--- config.mk ---
export PLATFORM = ihp-sg13g2
export DESIGN_NAME = pc_fetch_sequencer_flat
export DESIGN_NICKNAME = d
export VERILOG_FILES = /design/src/rtl/pc_fetch_sequencer_pkg.sv /design/src/rtl/pc_fetch_sequencer_if.sv /design/src/rtl/pc_fetch_sequencer_adder.sv /design/src/rtl/pc_fetch_sequencer_chk.sv /design/src/rtl/pc_fetch_sequencer.sv /design/src/flat_wrapper.sv
export SDC_FILE = /design/constraint.sdc
export NUM_CORES = 1
export LEC_CHECK = 0
export BUFFER_PORTS_ARGS = -buffer_cell sg13g2_buf_2
export CORE_MARGIN = 20
export CORE_UTILIZATION = 47
export DETAILED_ROUTE_END_ITERATION = 10
export PLACE_DENSITY_LB_ADDON = 0.15
export SETUP_SLACK_MARGIN = 0.1
export SLEW_MARGIN = 20
export SYNTH_ARGS = -nofsm -noshare
export SYNTH_HDL_FRONTEND = slang
export SYNTH_SLANG_ARGS = --single-unit
--- constraint.sdc ---
create_clock -name clk -period 2.36 [get_ports clk]
set_input_delay 0.118 -clock clk [delete_from_list [all_inputs] [get_ports clk]]
set_output_delay 0.118 -clock clk [all_outputs]
set_load 0.005 [all_outputs]
--- src/rtl/pc_fetch_sequencer_pkg.sv ---
// Shared definitions for the instruction fetch sequencer: state encoding,
// reset PC default and the NOP word.
package pc_fetch_sequencer_pkg;

  typedef enum logic [1:0] {
    ST_REQ   = 2'd0,
    ST_WAIT  = 2'd1,
    ST_HOLD  = 2'd2,
    ST_FLUSH = 2'd3
  } fetch_state_e;

  localparam logic [31:0] RESET_PC_DEFAULT = 32'h0000_0000;
  localparam logic [31:0] INSTR_NOP        = 32'h0000_0000;

endpackage

--- src/rtl/pc_fetch_sequencer_if.sv ---
// Fetch-side bundle: redirect/stall from the core, imem request/response,
// and the instruction handed to decode.
interface pc_fetch_sequencer_if #(
  parameter int ADDR_W  = 32,
  parameter int INSTR_W = 32
);

  logic               redirect_valid;
  logic [ADDR_W-1:0]  redirect_pc;
  logic               stall;
  logic               imem_req;
  logic [ADDR_W-1:0]  imem_addr;
  logic               imem_gnt;
  logic               imem_rvalid;
  logic [INSTR_W-1:0] imem_rdata;
  logic               instr_valid;
  logic [INSTR_W-1:0] instr;
  logic [ADDR_W-1:0]  instr_pc;
  logic [ADDR_W-1:0]  pc_plus4;

  modport master (
    input  redirect_valid, redirect_pc, stall, imem_gnt, imem_rvalid, imem_rdata,
    output imem_req, imem_addr, instr_valid, instr, instr_pc, pc_plus4
  );

  modport slave (
    output redirect_valid, redirect_pc, stall, imem_gnt, imem_rvalid, imem_rdata,
    input  imem_req, imem_addr, instr_valid, instr, instr_pc, pc_plus4
  );

endinterface

--- src/rtl/pc_fetch_sequencer_adder.sv ---
// PC incrementer: next sequential word address, wrapping modulo 2^W.
module pc_fetch_sequencer_adder #(
  parameter int W = 32
) (
  input  logic [W-1:0] pc_i,
  output logic [W-1:0] pc_plus4_o
);

  localparam logic [W-1:0] PC_STEP = {{(W-3){1'b0}}, 3'b100};

  assign pc_plus4_o = pc_i + PC_STEP;

endmodule

--- src/rtl/pc_fetch_sequencer_chk.sv ---
// Protocol checks for the fetch sequencer: responses only while one is owed,
// and the PC stays word aligned.
module pc_fetch_sequencer_chk
  import pc_fetch_sequencer_pkg::*;
(
  input logic         clk,
  input logic         reset,
  input logic         imem_rvalid_i,
  input fetch_state_e state_i,
  input logic [1:0]   pc_lsb_i
);

  a_rvalid_owed: assert property (@(posedge clk) disable iff (reset)
    imem_rvalid_i |-> (state_i == ST_WAIT || state_i == ST_FLUSH));

  a_pc_aligned: assert property (@(posedge clk) disable iff (reset)
    pc_lsb_i == 2'b00);

endmodule

--- src/rtl/pc_fetch_sequencer.sv ---
// Holds the architectural PC, issues one-outstanding imem reads and hands each
// fetched word to decode with its PC and PC+4; redirects cancel in-flight work.
module pc_fetch_sequencer
  import pc_fetch_sequencer_pkg::*;
#(
  parameter int                ADDR_W   = 32,
  parameter int                INSTR_W  = 32,
  parameter logic [ADDR_W-1:0] RESET_PC = ADDR_W'(RESET_PC_DEFAULT)
) (
  input logic                    clk,
  input logic                    reset,
  pc_fetch_sequencer_if.master   bus
);

  fetch_state_e       state_q, state_d;
  logic [ADDR_W-1:0]  pc_q, pc_d;
  logic               req_q, req_d;
  logic               iv_q, iv_d;
  logic [INSTR_W-1:0] instr_q, instr_d;
  logic [ADDR_W-1:0]  ipc_q, ipc_d;
  logic [ADDR_W-1:0]  p4_q, p4_d;
  logic [ADDR_W-1:0]  pc_plus4_s;
  logic [ADDR_W-1:0]  redir_pc_s;
  logic               gnt_s;

  pc_fetch_sequencer_adder #(.W(ADDR_W)) u_adder (
    .pc_i       (pc_q),
    .pc_plus4_o (pc_plus4_s)
  );

  // A grant only counts against a request actually on the bus
  assign gnt_s      = bus.imem_gnt & req_q;
  assign redir_pc_s = bus.redirect_pc & ~{{(ADDR_W-2){1'b0}}, 2'b11};

  // State and output registers
  always_ff @(posedge clk or posedge reset) begin
    if (reset) begin
      state_q <= ST_REQ;
      pc_q    <= RESET_PC;
      req_q   <= 1'b0;
      iv_q    <= 1'b0;
      instr_q <= INSTR_W'(INSTR_NOP);
      ipc_q   <= {ADDR_W{1'b0}};
      p4_q    <= {ADDR_W{1'b0}};
    end else begin
      state_q <= state_d;
      pc_q    <= pc_d;
      req_q   <= req_d;
      iv_q    <= iv_d;
      instr_q <= instr_d;
      ipc_q   <= ipc_d;
      p4_q    <= p4_d;
    end
  end

  // Next-state, PC update and registered-output next values
  always_comb begin
    state_d = state_q;
    pc_d    = pc_q;
    req_d   = 1'b0;
    iv_d    = iv_q;
    instr_d = instr_q;
    ipc_d   = ipc_q;
    p4_d    = p4_q;
    case (state_q)
      ST_REQ: begin
        iv_d = 1'b0;
        if (bus.redirect_valid) begin
          pc_d = redir_pc_s;
          if (gnt_s) begin
            state_d = ST_FLUSH;
          end else begin
            req_d = 1'b1;
          end
        end else if (gnt_s) begin
          state_d = ST_WAIT;
        end else begin
          req_d = 1'b1;
        end
      end
      ST_WAIT: begin
        if (bus.imem_rvalid) begin
          if (bus.redirect_valid) begin
            pc_d    = redir_pc_s;
            state_d = ST_REQ;
            req_d   = 1'b1;
          end else begin
            iv_d    = 1'b1;
            instr_d = bus.imem_rdata;
            ipc_d   = pc_q;
            p4_d    = pc_plus4_s;
            if (bus.stall) begin
              state_d = ST_HOLD;
            end else begin
              pc_d    = pc_plus4_s;
              state_d = ST_REQ;
              req_d   = 1'b1;
            end
          end
        end else if (bus.redirect_valid) begin
          pc_d    = redir_pc_s;
          state_d = ST_FLUSH;
        end else begin
          state_d = ST_WAIT;
        end
      end
      ST_HOLD: begin
        if (bus.redirect_valid || !bus.stall) begin
          iv_d    = 1'b0;
          pc_d    = bus.redirect_valid ? redir_pc_s : pc_plus4_s;
          state_d = ST_REQ;
          req_d   = 1'b1;
        end else begin
          state_d = ST_HOLD;
        end
      end
      ST_FLUSH: begin
        if (bus.redirect_valid) begin
          pc_d = redir_pc_s;
        end else begin
          pc_d = pc_q;
        end
        // The orphan response is swallowed here and never reaches decode
        if (bus.imem_rvalid) begin
          state_d = ST_REQ;
          req_d   = 1'b1;
        end else begin
          state_d = ST_FLUSH;
        end
      end
      default: begin
        state_d = ST_REQ;
        iv_d    = 1'b0;
      end
    endcase
  end

  assign bus.imem_req    = req_q;
  assign bus.imem_addr   = pc_q;
  assign bus.instr_valid = iv_q;
  assign bus.instr       = instr_q;
  assign bus.instr_pc    = ipc_q;
  assign bus.pc_plus4    = p4_q;

  pc_fetch_sequencer_chk u_chk (
    .clk           (clk),
    .reset         (reset),
    .imem_rvalid_i (bus.imem_rvalid),
    .state_i       (state_q),
    .pc_lsb_i      (pc_q[1:0])
  );

endmodule

--- src/flat_wrapper.sv ---
// flat-port wrapper written by rule: the top's interface ports become plain ports
module pc_fetch_sequencer_flat import pc_fetch_sequencer_pkg::*;
#(
  parameter int                ADDR_W   = 32,
  parameter int                INSTR_W  = 32,
  parameter logic [ADDR_W-1:0] RESET_PC = ADDR_W'(RESET_PC_DEFAULT)
)
  (clk, reset, bus_redirect_valid, bus_redirect_pc, bus_stall, bus_imem_gnt, bus_imem_rvalid, bus_imem_rdata, bus_imem_req, bus_imem_addr, bus_instr_valid, bus_instr, bus_instr_pc, bus_pc_plus4);
  pc_fetch_sequencer_if #(.ADDR_W(ADDR_W), .INSTR_W(INSTR_W)) bus_i ();
  input logic clk;
  input logic reset;
  input wire logic [$bits(bus_i.redirect_valid)-1:0] bus_redirect_valid;
  input wire logic [$bits(bus_i.redirect_pc)-1:0] bus_redirect_pc;
  input wire logic [$bits(bus_i.stall)-1:0] bus_stall;
  input wire logic [$bits(bus_i.imem_gnt)-1:0] bus_imem_gnt;
  input wire logic [$bits(bus_i.imem_rvalid)-1:0] bus_imem_rvalid;
  input wire logic [$bits(bus_i.imem_rdata)-1:0] bus_imem_rdata;
  output wire logic [$bits(bus_i.imem_req)-1:0] bus_imem_req;
  output wire logic [$bits(bus_i.imem_addr)-1:0] bus_imem_addr;
  output wire logic [$bits(bus_i.instr_valid)-1:0] bus_instr_valid;
  output wire logic [$bits(bus_i.instr)-1:0] bus_instr;
  output wire logic [$bits(bus_i.instr_pc)-1:0] bus_instr_pc;
  output wire logic [$bits(bus_i.pc_plus4)-1:0] bus_pc_plus4;
  assign bus_i.redirect_valid = bus_redirect_valid;
  assign bus_i.redirect_pc = bus_redirect_pc;
  assign bus_i.stall = bus_stall;
  assign bus_i.imem_gnt = bus_imem_gnt;
  assign bus_i.imem_rvalid = bus_imem_rvalid;
  assign bus_i.imem_rdata = bus_imem_rdata;
  assign bus_imem_req = bus_i.imem_req;
  assign bus_imem_addr = bus_i.imem_addr;
  assign bus_instr_valid = bus_i.instr_valid;
  assign bus_instr = bus_i.instr;
  assign bus_instr_pc = bus_i.instr_pc;
  assign bus_pc_plus4 = bus_i.pc_plus4;
  pc_fetch_sequencer #(.ADDR_W(ADDR_W), .INSTR_W(INSTR_W), .RESET_PC(RESET_PC)) u_core (.clk(clk), .reset(reset), .bus(bus_i));
endmodule
--- ihp-sg13g2_excerpts/config.mk ---
# Some lines of ihp-sg13g2/config.mk
# The design's config.mk overrides what is set with ?=.
export DONT_USE_CELLS += \
sg13g2_lgcp_1 \
sg13g2_sighold \
sg13g2_slgcp_1 \
sg13g2_dfrbp_2
export IO_PLACER_V ?= Metal2
export IO_PLACER_H ?= Metal3
export CORE_MARGIN ?= 17.5
export PLACE_DENSITY ?= 0.65
export MIN_ROUTING_LAYER    ?= Metal2
export MAX_ROUTING_LAYER    ?= Metal5
--- ihp-sg13g2_excerpts/tech.lef ---
# Some lines of ihp-sg13g2/lef/sg13g2_tech.lef
LAYER Metal1
  TYPE ROUTING ;
  DIRECTION HORIZONTAL ;
  PITCH 0.42 ;
  WIDTH 0.16 ;
END Metal1
LAYER Metal2
  TYPE ROUTING ;
  DIRECTION VERTICAL ;
  PITCH 0.48 ;
  WIDTH 0.20 ;
END Metal2
LAYER Metal3
  TYPE ROUTING ;
  DIRECTION HORIZONTAL ;
  PITCH 0.42 ;
  WIDTH 0.20 ;
END Metal3
LAYER Metal4
  TYPE ROUTING ;
  DIRECTION VERTICAL ;
  PITCH 0.48 ;
  WIDTH 0.20 ;
END Metal4
LAYER Metal5
  TYPE ROUTING ;
  DIRECTION HORIZONTAL ;
  PITCH 0.42 ;
  WIDTH 0.20 ;
END Metal5
# Some lines of ihp-sg13g2/lef/sg13g2_stdcell.lef
SITE CoreSite
  CLASS CORE ;
  SIZE 0.48 BY 3.78 ;
END CoreSite
--- ihp-sg13g2_excerpts/setRC.tcl ---
# Some lines of ihp-sg13g2/setRC.tcl
# kohm/um and pF/um, for estimates until the routed wires are extracted.
set_layer_rc -layer Metal2 -resistance 2.53519E-03 -capacitance 1.69121E-04
set_layer_rc -layer Metal3 -resistance 1.54329E-03 -capacitance 1.82832E-04
set_layer_rc -layer Metal4 -resistance 6.31424E-04 -capacitance 1.66454E-04
set_layer_rc -layer Metal5 -resistance 6.84051E-04 -capacitance 8.57431E-05
set_wire_rc -signal -resistance 2.07259E-03 -capacitance 1.73072E-04
set_wire_rc -clock -resistance 2.48603E-03 -capacitance 1.44812E-04
--- ihp-sg13g2_excerpts/cells.lib ---
/* An excerpt, not the whole library; the values are those that the flow read. It holds, for a
   selection of cell families, the type with the most total area after synthesis (run 1). Some cells
   of the worst setup path after synthesis (run 1) are included. Some of that path's arcs have their
   delay table, in full. Of an arc's conditions, only those that set its delay on the path are kept.
   Other cells, attributes and tables are omitted. */
/* ihp-sg13g2/lib/sg13g2_stdcell_typ_1p20V_25C.lib */
library (sg13g2_stdcell_typ_1p20V_25C) {
  delay_model : table_lookup;
  capacitive_load_unit (1,pf);
  leakage_power_unit : "1pW";
  time_unit : "1ns";
  voltage_unit : "1V";
  input_threshold_pct_fall : 50;
  input_threshold_pct_rise : 50;
  nom_temperature : 25;
  nom_voltage : 1.2;
  output_threshold_pct_fall : 50;
  output_threshold_pct_rise : 50;
  slew_lower_threshold_pct_fall : 20;
  slew_lower_threshold_pct_rise : 20;
  slew_upper_threshold_pct_fall : 80;
  slew_upper_threshold_pct_rise : 80;
  operating_conditions (sg13g2_stdcell_typ_1p20V_25C) {
    process : 1;
    temperature : 25;
    voltage : 1.2;
  }
  lu_table_template (TIMING_DELAY_7x7ds1) {
    variable_1 : input_net_transition;
    variable_2 : total_output_net_capacitance;
  }
  cell (sg13g2_and3_1) {
    area : 12.7008;
    pin (X) {
      direction : "output";
      function : "(A*B*C)";
      timing () {
        related_pin : "B";
        timing_sense : positive_unate;
        timing_type : combinational;
        cell_rise (TIMING_DELAY_7x7ds1) {
          index_1 ("0.0186, 0.0966, 0.174, 0.3294, 0.6408, 1.263, 2.5074");
          index_2 ("0.001, 0.0234, 0.039, 0.0648, 0.108, 0.18, 0.3");
          values ( \
            "0.0991048, 0.174572, 0.218677, 0.290269, 0.409874, 0.608918, 0.940411", \
            "0.129781, 0.205969, 0.250111, 0.321909, 0.441341, 0.640349, 0.971786", \
            "0.152556, 0.230409, 0.27465, 0.346648, 0.466386, 0.665333, 0.997062", \
            "0.186527, 0.267492, 0.311633, 0.383739, 0.503387, 0.701837, 1.03332", \
            "0.234867, 0.322889, 0.367178, 0.438386, 0.558913, 0.758174, 1.09012", \
            "0.300565, 0.402416, 0.448567, 0.520572, 0.640538, 0.838875, 1.17102", \
            "0.391261, 0.51569, 0.567002, 0.641074, 0.761564, 0.960369, 1.2917" \
          );
        }
      }
    }
    pin (A) {
      direction : "input";
      capacitance : 0.00253572;
    }
    pin (B) {
      direction : "input";
      capacitance : 0.00251441;
    }
    pin (C) {
      direction : "input";
      capacitance : 0.00252248;
    }
  }
  cell (sg13g2_dfrbpq_1) {
    area : 48.9888;
    cell_leakage_power : 510.516;
    pin (Q) {
      direction : "output";
      function : "IQ";
    }
    pin (CLK) {
      direction : "input";
      capacitance : 0.00276968;
    }
    pin (D) {
      direction : "input";
      capacitance : 0.00141962;
    }
    pin (RESET_B) {
      direction : "input";
      capacitance : 0.00508666;
    }
    ff (IQ,IQN) {
      clear : "RESET_B'";
      clocked_on : "CLK";
      next_state : "D";
    }
  }
  cell (sg13g2_mux2_1) {
    area : 18.144;
    cell_leakage_power : 246.339;
    pin (X) {
      direction : "output";
      function : "(!S*A0)+(S*A1)";
      timing () {
        related_pin : "S";
        timing_sense : negative_unate;
        timing_type : combinational;
        when : "(A0 * !A1)";
        cell_rise (TIMING_DELAY_7x7ds1) {
          index_1 ("0.0186, 0.0966, 0.174, 0.3294, 0.6408, 1.263, 2.5074");
          index_2 ("0.001, 0.0234, 0.039, 0.0648, 0.108, 0.18, 0.3");
          values ( \
            "0.115562, 0.184804, 0.228487, 0.300162, 0.420002, 0.619189, 0.950864", \
            "0.148863, 0.218209, 0.261906, 0.333675, 0.453421, 0.652689, 0.984593", \
            "0.169573, 0.238893, 0.282511, 0.354227, 0.473924, 0.673092, 1.00505", \
            "0.198968, 0.268352, 0.312032, 0.383808, 0.503451, 0.702602, 1.03451", \
            "0.239616, 0.309238, 0.352924, 0.424786, 0.544443, 0.743686, 1.07545", \
            "0.291374, 0.361519, 0.405289, 0.477068, 0.596893, 0.796155, 1.12786", \
            "0.354329, 0.426147, 0.46997, 0.541779, 0.661602, 0.861093, 1.19323" \
          );
        }
      }
    }
    pin (A0) {
      direction : "input";
      capacitance : 0.00278055;
    }
    pin (A1) {
      direction : "input";
      capacitance : 0.00288461;
    }
    pin (S) {
      direction : "input";
      capacitance : 0.00505031;
    }
  }
  cell (sg13g2_nand3_1) {
    area : 9.072;
    pin (Y) {
      direction : "output";
      function : "!(A*B*C)";
      timing () {
        related_pin : "B";
        timing_sense : negative_unate;
        timing_type : combinational;
        cell_fall (TIMING_DELAY_7x7ds1) {
          index_1 ("0.0186, 0.0966, 0.174, 0.3294, 0.6408, 1.263, 2.5074");
          index_2 ("0.001, 0.0234, 0.039, 0.0648, 0.108, 0.18, 0.3");
          values ( \
            "0.0533148, 0.188643, 0.281644, 0.435409, 0.692412, 1.12095, 1.83511", \
            "0.0793009, 0.223065, 0.316535, 0.470481, 0.727995, 1.15692, 1.87092", \
            "0.0964369, 0.254611, 0.349713, 0.504202, 0.761771, 1.19054, 1.9057", \
            "0.119542, 0.308527, 0.411013, 0.569884, 0.82877, 1.25777, 1.97299", \
            "0.151558, 0.395689, 0.514605, 0.689952, 0.960926, 1.39386, 2.10871", \
            "0.19783, 0.52577, 0.675432, 0.886294, 1.19177, 1.65365, 2.38264", \
            "0.268195, 0.709684, 0.911292, 1.18024, 1.55747, 2.09096, 2.88425" \
          );
        }
      }
    }
    pin (A) {
      direction : "input";
      capacitance : 0.00287977;
    }
    pin (B) {
      direction : "input";
      capacitance : 0.00300949;
    }
    pin (C) {
      direction : "input";
      capacitance : 0.00297917;
    }
  }
  cell (sg13g2_xor2_1) {
    area : 14.5152;
    cell_leakage_power : 184.817;
    pin (X) {
      direction : "output";
      function : "(A^B)";
    }
    pin (A) {
      direction : "input";
      capacitance : 0.00574527;
    }
    pin (B) {
      direction : "input";
      capacitance : 0.00513561;
    }
  }
}
---- Word-level counts from Yosys, hierarchy flattened ----
Index checks and enable logic that the tools add are counted.
word-level totals
  register bits ........................... 132
cells by class
  $add $sub $neg .......................... 1
  eq/ne operators ......................... 8
  multiplexer cells ....................... 28
  bitwise logic cells ..................... 2
  reduce and logical (&&, ||, !) cells .... 8
operators by type and width
  kind                   number
  $mux 32                6
  $pmux 32 s3            1
  $add 32x3->32 const B  1
  $mux 2                 9
  $mux 1                 9
  $pmux 2 s4             1
  $eq 2x2->1 const B     2
  $ne 2x1->1 const B     2
  $ne 2x2->1 const B     2
  $ne 4x4->1 const B     1
  $pmux 1 s4             1
  $reduce_and 4->1       1
  $pmux 1 s3             1
  $reduce_and 3->1       1
  $reduce_bool 3->1      1
  $eq 2x1->1 const B     1
  $logic_not 2->1        1
  $reduce_and 2->1       1
  $reduce_or 2->1        1
  $and 1x1->1            1
  $logic_not 1->1        1
  $logic_or 1x1->1       1
  $not 1->1              1

---- Depth between registers and ports, before layout ----
Gate-level depths: netlist (run 1).
  depth after elaboration ................. 5
  gate-level depth with buffers ........... 9

---- Cells and area by module ----
Synthesis (run 1) repeated with hierarchy kept, for this count alone.
second synthesis, totals
  cell total of the unflattened synthesis .. 481
  area, all modules ....................... 10919.7 um^2
by module, submodules not included
  module                    times used  cells an instance  area an instance (um^2)
  pc_fetch_sequencer        1           399                9969.0
  pc_fetch_sequencer_adder  1           82                 950.7

---- Least setup slack after synthesis (run 1) ----
Ideal clock, no wire load.
  path kind ............................... register -> register
  from .................................... register u_core.pc_q[12] (netlist: u_core.bus.imem_addr[12])
  to ...................................... register u_core.pc_q[28] (netlist: u_core.bus.imem_addr[28])
  data arrival time ....................... 1.159 ns
  required time ........................... 2.235 ns
  slack ................................... 1.076 ns
  stages on the path, launching flop included .. 10
  path buffers ............................ 4
  clock period less this slack ............ 1.284 ns
  cell sequence ........................... dfrbpq_1 > buf_8 > and3_1 > buf_8 > and4_1 > buf_2 > buf_8 > nand3_1 > mux2_1 > nand3_1
on the way
  longest elaborated chain between the ends .. 5
  elaborated cells between the ends (all ways) .. 7
  classes of those cells .................. add/sub: 1; mux: 6
RTL lines
  item                    line                            RTL
  start, declared         pc_fetch_sequencer.sv:16        logic [ADDR_W-1:0] pc_q, pc_d;
  start signal, assigned  pc_fetch_sequencer.sv:47        pc_q <= pc_d;
  $add 32x3->32 (*)       pc_fetch_sequencer_adder.sv:11  assign pc_plus4_o = pc_i + PC_STEP;
  $mux 32                 pc_fetch_sequencer.sv:92        if (bus.stall) begin
  $mux 32                 pc_fetch_sequencer.sv:83        if (bus.redirect_valid) begin
  $mux 32                 pc_fetch_sequencer.sv:82        if (bus.imem_rvalid) begin
  $pmux 32 s3 (*)         pc_fetch_sequencer.sv:65        case (state_q)
Mark *: on every way between the ends. The rest lies on a longest branch, timed or not. The select of a mux whose other input is x is not followed.
A chain may end at the register's enable or synchronous reset.

---- Worst setup path after layout (run 1) ----
  from .................................... register u_core.pc_q[3] (netlist: u_core.bus.imem_addr[3])
  to ...................................... register u_core.pc_q[24] (netlist: u_core.bus.imem_addr[24])
Same word-level chain as after synthesis.

---- Cells and area after synthesis (run 1), for the excerpt's cell types ----
cells by type
  cell type         number  area of all instances (um^2)
  dfrbpq_1          130     6368.5
  mux2_1            64      1161.2
  xor2_1            44      638.7
  nand3_1           30      272.2
  and3_1            4       50.8
  other types (25)  282     2636.3
  all cells         554     11127.7

---- Cell delays on the worst setup path before layout (run 1) ----
Ideal clock, no wire load.
launch
  path kind ............................... register -> register
  launch clock arrival .................... 0.0000 ns
arc by arc
  cell type  pins      transitions   slew at the input (ns)  output load (pF)  cell delay (ns)
  dfrbpq_1   CLK to Q  rise to rise  0.0000                  0.0137            0.1843
  buf_8      A to X    rise to rise  0.0659                  0.0232            0.0876
  and3_1     B to X    rise to rise  0.0272                  0.0087            0.1285
  buf_8      A to X    rise to rise  0.0542                  0.0238            0.0821
  and4_1     C to X    rise to rise  0.0270                  0.0027            0.1449
  buf_2      A to X    rise to rise  0.0386                  0.0157            0.0882
  buf_8      A to X    rise to rise  0.0441                  0.0313            0.0802
  nand3_1    B to Y    rise to fall  0.0301                  0.0151            0.1430
  mux2_1     S to X    fall to rise  0.1494                  0.0029            0.1689
  nand3_1    A to Y    rise to fall  0.0329                  0.0014            0.0513
end of the path
  data arrival time ....................... 1.1590 ns
  required time ........................... 2.2351 ns
  slack ................................... 1.0761 ns

==> flow_metrics.py, run 1 <==
metrics = {
    "placed_design": {
        "port_buffers": 197,
        "dp_hpwl_um": 19600,
        "gp_congestion": 0.542,
    },
    "detailed_routing": {
        "wl_metal2_um": 14600,
        "num_vias": 5072,
        "drt_wl_total_um": 27100,
        "first_pass_iters": 4,
        "metal3RoutedLength_um": 12000,
        "antenna_left": 0,
        "dr.first_iter.drc_count": 249,
        "drcViolationCount": 0,
        "via_per_inst": 5.74,
        "routedWlPerCell_um": 30.7,
        "dr_wl_metal4_um": 558,
    },
    "timing": {
        "finalHoldViolCount": 0,
        "timing.final.crit_share": 0.732,
        "rsz0062_at_grt": "false",
        "drv_fanout": 1,
        "maxSlewHeadroom": 0.865,
        "finalSetupTns_ns": 0,
        "slew_viol_final": 0,
        "worst_slew_pin_slew_ns": 0.338,
        "period_minus_slack_ns": 1.73,
        "finalSetupViolCount": 0,
        "fmax_mhz": 579,
        "final.setup_skew_ns": 0.00435,
    },
    "worst_setup_path": {
        "critPathRequiredTime_ns": 2.59,
        "regToRegSetupSlack_ns": 0.63,
        "start_kind": "register",
        "cp.arrival_ns": 1.96,
        "cp_max_fo": 8,
        "worstSetupEndpointType": "register",
        "path_class": "reg2reg",
    },
    "synthesis": {
        "synth-main-ff-cell": "dfrbpq_1",
        "synthCells": 554,
        "seq_area_frac_synth": 0.572,
        "synth_area_leaders": "dfrbpq_1 (57%), mux2_1 (10%), xor2_1 (5.7%), nand2_1 (5.4%), o21ai_1 (5.1%)",
        "synth.distinct_cells": 30,
        "synth_top_cell_by_area": "dfrbpq_1",
        "syn_nets": 624,
        "synthTopCellsByCount": "dfrbpq_1 (130), nand2_1 (83), mux2_1 (64)",
        "ys_ff_latch": 130,
        "yosysMostFrequentCell": "dfrbpq_1",
        "syn_area_um2": 11100,
        "synth.top_cell.area_share": 0.572,
        "synth.avg_cell_area_um2": 20.1,
        "yosysWarnings": 1,
    },
    "clocking": {
        "insertion_delay_ns": 0.36,
        "htree_num_levels": 5,
        "cts_setup_buffers": 0,
        "cts.sinks": 130,
        "clkTransAtPathRegs_ns": 0.03,
        "root_buffer": "buf_8",
        "cts_tree": "done",
        "clock_path_buffers": 3,
        "cts_buffers": 49,
    },
    "floorplanning": {
        "io_pins": 200,
        "dieHeight_um": 194,
        "tap_cells": 0,
        "coreArea_um2": 22600,
        "dieArea_um2": 37600,
        "die_w_um": 194,
        "initial_core_util": 0.491,
        "rows": 39,
    },
    "final_layout": {
        "layout-drive-gt1-share": 0.291,
        "areaGrowthSynthToFinish_pct": 38.5,
        "final_util": 0.680,
        "n_antenna_cell": 0,
        "final_nets": 953,
    },
    "worst_hold_path": {
        "worstHoldPathType": "in2reg",
    },
    "global_routing": {
        "antenna_found_initial": 0,
        "grt_pass1_vias": 5408,
        "grt_pass1_wl_um": 40300,
        "grt-ovfl-total": 0,
        "grt_usage": 0.0963,
        "grt_max_degree": 17,
    },
    "pwr": {
        "power_frac_comb": 0.184,
        "p_leak_nw": 590,
        "pwr-share-seq": 0.499,
        "switching_power_w": 0.00185,
        "p_per_area_nw_per_um2": 577,
        "clockPowerShare": 0.317,
        "ir_worst_vdd_mv": 6.45,
        "internal_power_w": 0.00704,
        "switching_share": 0.208,
    },
    "job": {
        "drv_cap": 0,
    },
    "status": {
        "violations": "fanout limit",
        "status": "finished, violations left",
    },
}
[cell type report]
| cell class | count | area, µm² |
|---|---|---|
| Fill cell | 1039 | 7240 |
| Clock buffer | 49 | 1500 |
| Multi-Input combinational cell | 361 | 4120 |
| Sequential cell | 130 | 6370 |
| Clock inverter | 2 | 10.9 |
| Timing Repair Buffer | 333 | 3360 |
| Inverter | 8 | 45.4 |
[cell usage in the layout (no fill, tap or decap), types with 2 or more instances in the layout]
| cell type | n |
|---|---|
| buf_2 | 203 |
| dfrbpq_1 | 130 |
| nand2_1 | 83 |
| buf_1 | 67 |
| mux2_1 | 64 |
| o21ai_1 | 63 |
| dlygate4sd3_1 | 63 |
| xor2_1 | 44 |
| buf_8 | 33 |
| nand3_1 | 30 |
| nand4_1 | 19 |
| buf_16 | 16 |
| xnor2_1 | 10 |
| inv_1 | 9 |
| nor2b_1 | 7 |
| and2_1 | 7 |
| nor3_1 | 5 |
| a21oi_1 | 4 |
| and3_1 | 4 |
| nor2_1 | 3 |
| and4_1 | 3 |
| or2_1 | 3 |
| nand2b_1 | 2 |
| nor4_2 | 2 |
| or4_1 | 2 |
[stage by stage]
stage	cells	setup WS [ns]	hold WS [ns]	area, µm²	total power, W
final	883	0.633	0.0450	15400	0.00890
after global routing	883	0.399	0.0184	15400	0.00927
after CTS	883	0.603	0.0191	15400	0.00892
after detailed placement	769	0.614	0.276	12900	0.00602
after global placement	769	0.666	0.271	12900	0.00597
after floorplan	554	0.897	0.217	11100	0.00510
[critical path, cell delays in order, from the launching register on]
cell and delay (ns):
dfrbpq_1 0.27, nand3_1 0.18, nor4_2 0.34, buf_2 0.22, buf_1 0.18, nand4_1 0.16
xor2_1 0.13, o21ai_1 0.10
[final timing paths]
path,from,endpoint,depth (start not counted)
worst max-delay path,u_core.bus.imem_addr[3],u_core.bus.imem_addr[24],7
worst min-delay path,bus_imem_gnt,u_core.state_q[0],4
worst max register to register,u_core.bus.imem_addr[3],u_core.bus.imem_addr[24],7
worst min register to register,u_core.bus.pc_plus4[6],u_core.bus.pc_plus4[6],2
max in group asynchronous,reset,u_core.bus.instr[6],5
min in group asynchronous,reset,u_core.bus.pc_plus4[6],3
[flip-flops by register name (all words and copies together), names as in the netlist]
register                cells
u_core.state_q              2
u_core.bus.instr_valid      1
u_core.bus.instr_pc        32
u_core.bus.imem_req         1
u_core.bus.pc_plus4        30
u_core.bus.instr           32
u_core.bus.imem_addr       32
[power by group through the flow]
stage	clock network [W]	registers, W	logic, W
after floorplan	0	0.00438	0.000717
after global placement	0	0.00441	0.00155
after detailed placement	0	0.00444	0.00158
after CTS	0.00283	0.00443	0.00166
after global routing	0.00295	0.00450	0.00181
final	0.00282	0.00444	0.00164
[timing repair]
item | CTS | global route
hold buffers | 63 | 0
gates resized for setup | 0 | 0
endpoints found under the hold margin | 64 | 0
[kinds of logic (layout without fill, tap and decap cells)]
| logic type | Yosys count | in the layout | share of synthesized area |
|---|---|---|---|
| multiplexers | 65 | 65 | 0.106 |
| buffers and inverters | 63 | 392 | 0.0572 |
| XOR/XNOR | 54 | 54 | 0.0704 |
| AO/OA/AOI/OAI | 70 | 70 | 0.0580 |
| flip-flops | 130 | 130 | 0.572 |
| AND/OR/NAND/NOR | 172 | 172 | 0.136 |
[metal layers]
metal | part of all wire | up-vias | global-route usage
Metal2 | 0.54 | 2339 | 0.249
Metal1 | - | 2646 | -
Metal5 | 0 | - | 0
Metal4 | 0.021 | 0 | 0
Metal3 | 0.44 | 87 | 0.147
(Power assumes the default switching activity.)
==> inputs of run 2 (changes only) <==
--- a/config.mk
+++ b/config.mk
@@ -7,7 +7,7 @@
 export LEC_CHECK = 0
 export BUFFER_PORTS_ARGS = -buffer_cell sg13g2_buf_2
 export CORE_MARGIN = 20
-export CORE_UTILIZATION = 47
+export CORE_UTILIZATION = 50
 export DETAILED_ROUTE_END_ITERATION = 10
 export PLACE_DENSITY_LB_ADDON = 0.15
 export SETUP_SLACK_MARGIN = 0.1
==> constraint.sdc (replaced) <==
create_clock -name clk -period 1.8 [get_ports clk]
set_input_delay 0.09 -clock clk [delete_from_list [all_inputs] [get_ports clk]]
set_output_delay 0.09 -clock clk [all_outputs]
set_load 0.005 [all_outputs]
==> flow_metrics.py, run 2 (synthesized netlist as in run 1, its figures left out) <==
metrics = {
    "timing": {
        "period_minus_slack_ns": 1.53,
        "finalHoldViolCount": 0,
        "fmax_mhz": 656,
        "rsz0062_at_grt": "false",
        "finalSetupTns_ns": 0,
        "finalSetupViolCount": 0,
        "worst_hold_slack_ns": 0.0506,
        "final.setup_skew_ns": 0.00592,
        "timing.final.crit_share": 0.847,
        "maxSlewHeadroom": 0.834,
        "worst_slew_pin_slew_ns": 0.417,
        "drv_fanout": 1,
        "slew_viol_final": 0,
    },
    "worst_setup_path": {
        "critPathRequiredTime_ns": 2.05,
        "cp.arrival_ns": 1.77,
        "r2r-start": "u_core.bus.imem_addr[12]",
        "cp_max_fo": 8,
        "worstSetupEndpointType": "register",
        "r2r_cells": 5,
        "start_kind": "register",
        "crit_path_start": "u_core.bus.imem_addr[12]",
        "path_class": "reg2reg",
    },
    "floorplanning": {
        "die_w_um": 189,
        "coreArea_um2": 21400,
        "dieArea_um2": 35800,
        "dieHeight_um": 189,
        "io_pins": 200,
        "tap_cells": 0,
        "rows": 38,
        "initial_core_util": 0.521,
    },
    "global_routing": {
        "antenna_found_initial": 0,
        "grt_pass1_wl_um": 38900,
        "gr-usage-metal3": 0.152,
        "grt-ovfl-total": 0,
        "grt_max_degree": 17,
        "grt_usage": 0.0957,
        "grt_pass1_vias": 5384,
        "use_metal2": 0.240,
        "grt_use_metal4": 0,
        "grt_busiest_layer": "Metal2",
    },
    "final_layout": {
        "multi_input_area_um2": 4120,
        "nFillCells": 901,
        "final_common_cell": "buf_2",
        "areaGrowthSynthToFinish_pct": 39.8,
        "final_nets": 965,
        "final_cell_mix": "buf_2 (199), dfrbpq_1 (130), nand2_1 (83)",
        "layout-drive-gt1-share": 0.286,
        "final_area_um2": 15600,
        "final_cells": 895,
        "n_antenna_cell": 0,
        "seqCellArea_um2": 6370,
    },
    "pwr": {
        "p_per_area_nw_per_um2": 750,
        "totalPowerFinal_w": 0.0117,
        "ir_worst_vdd_mv": 7.02,
        "p_leak_nw": 512,
    },
    "detailed_routing": {
        "first_pass_iters": 4,
        "drcViolationCount": 0,
        "wl_metal2_um": 13800,
        "dr.first_iter.drc_count": 173,
        "metal3RoutedLength_um": 11700,
        "routedWlPerCell_um": 29.0,
        "via_per_inst": 5.72,
        "antenna_left": 0,
        "dr_wl_metal4_um": 439,
        "drt_wl_total_um": 25900,
        "num_vias": 5122,
    },
    "worst_hold_path": {
        "worstHoldPathType": "in2reg",
        "worstHoldStart": "bus_stall",
        "min_path_cells": 4,
    },
    "job": {
        "drv_cap": 0,
    },
    "placed_design": {
        "port_buffers": 197,
        "gp_congestion": 0.568,
        "place_inst": 776,
        "dp_hpwl_um": 19000,
        "dpl_cell_area_um2": 12900,
    },
    "clocking": {
        "clkTransAtPathRegs_ns": 0.03,
        "insertion_delay_ns": 0.37,
        "root_buffer": "buf_8",
        "cts_tree": "done",
        "cts_buffers": 49,
        "post_cts_resize_count": 0,
        "htree_num_levels": 5,
        "cts.sinks": 130,
        "clock_path_buffers": 3,
    },
    "status": {
        "violations": "fanout limit",
        "status": "finished, violations left",
    },
}
[run 2: cell count changes in the layout (fill, tap and decap cells not counted)]
| cell | change |
|---|---|
| buf_1 | +10 |
| buf_8 | +2 |
| buf_2 | -4 |
| buf_4 | +1 |
| dlygate4sd3_1 | +3 |
[run 2: final cells by class]
class                   count  area share
clock buffers              49      0.0967
clock inverters             2    0.000700
inverters                   8     0.00292
multi-input cells         361       0.265
flip-flops and latches    130       0.409
repair buffers            345       0.225
[run 2: repair_timing]
action / CTS / global route
hold buffers: 66 / 0
hold endpoints to repair: 66 / 0
setup buffers: 0 / 2
endpoints found under the setup margin: 0 / 30
[run 2: worst paths after layout]
check	end	slack (ns)
min in group asynchronous	u_core.bus.instr[29]	0.36
worst max-delay path	u_core.bus.imem_addr[30]	0.27
worst max register to register	u_core.bus.imem_addr[30]	0.27
max in group asynchronous	u_core.bus.instr_pc[25]	0.79
worst min-delay path	u_core.bus.instr_valid	0.05
worst min register to register	u_core.bus.pc_plus4[12]	0.28
[run 2: stage by stage]
stage                util  worst slack [ns]
finish              0.728             0.275
global route        0.728             0.141
CTS                 0.726             0.107
detailed placement  0.605             0.145
global placement    0.605             0.175
floorplan               -             0.365
[run 2: metal layers]
layer,share of wire,vias up
Metal2,0.53,2388
Metal3,0.45,63
Metal1,-,2671
Metal5,0,-
Metal4,0.017,0
[run 2: critical path, stage by stage, from the launching register on]
cell      delay, ns
dfrbpq_1       0.26
and3_1         0.26
and4_1         0.31
nand3_1        0.27
or4_1          0.26
nand3_1        0.05
[run 2: report_power, final]
group / switching [W] / internal [W]
combinational: 0.000910 / 0.00123
clock: 0.00107 / 0.00263
sequential: 0.000428 / 0.00539
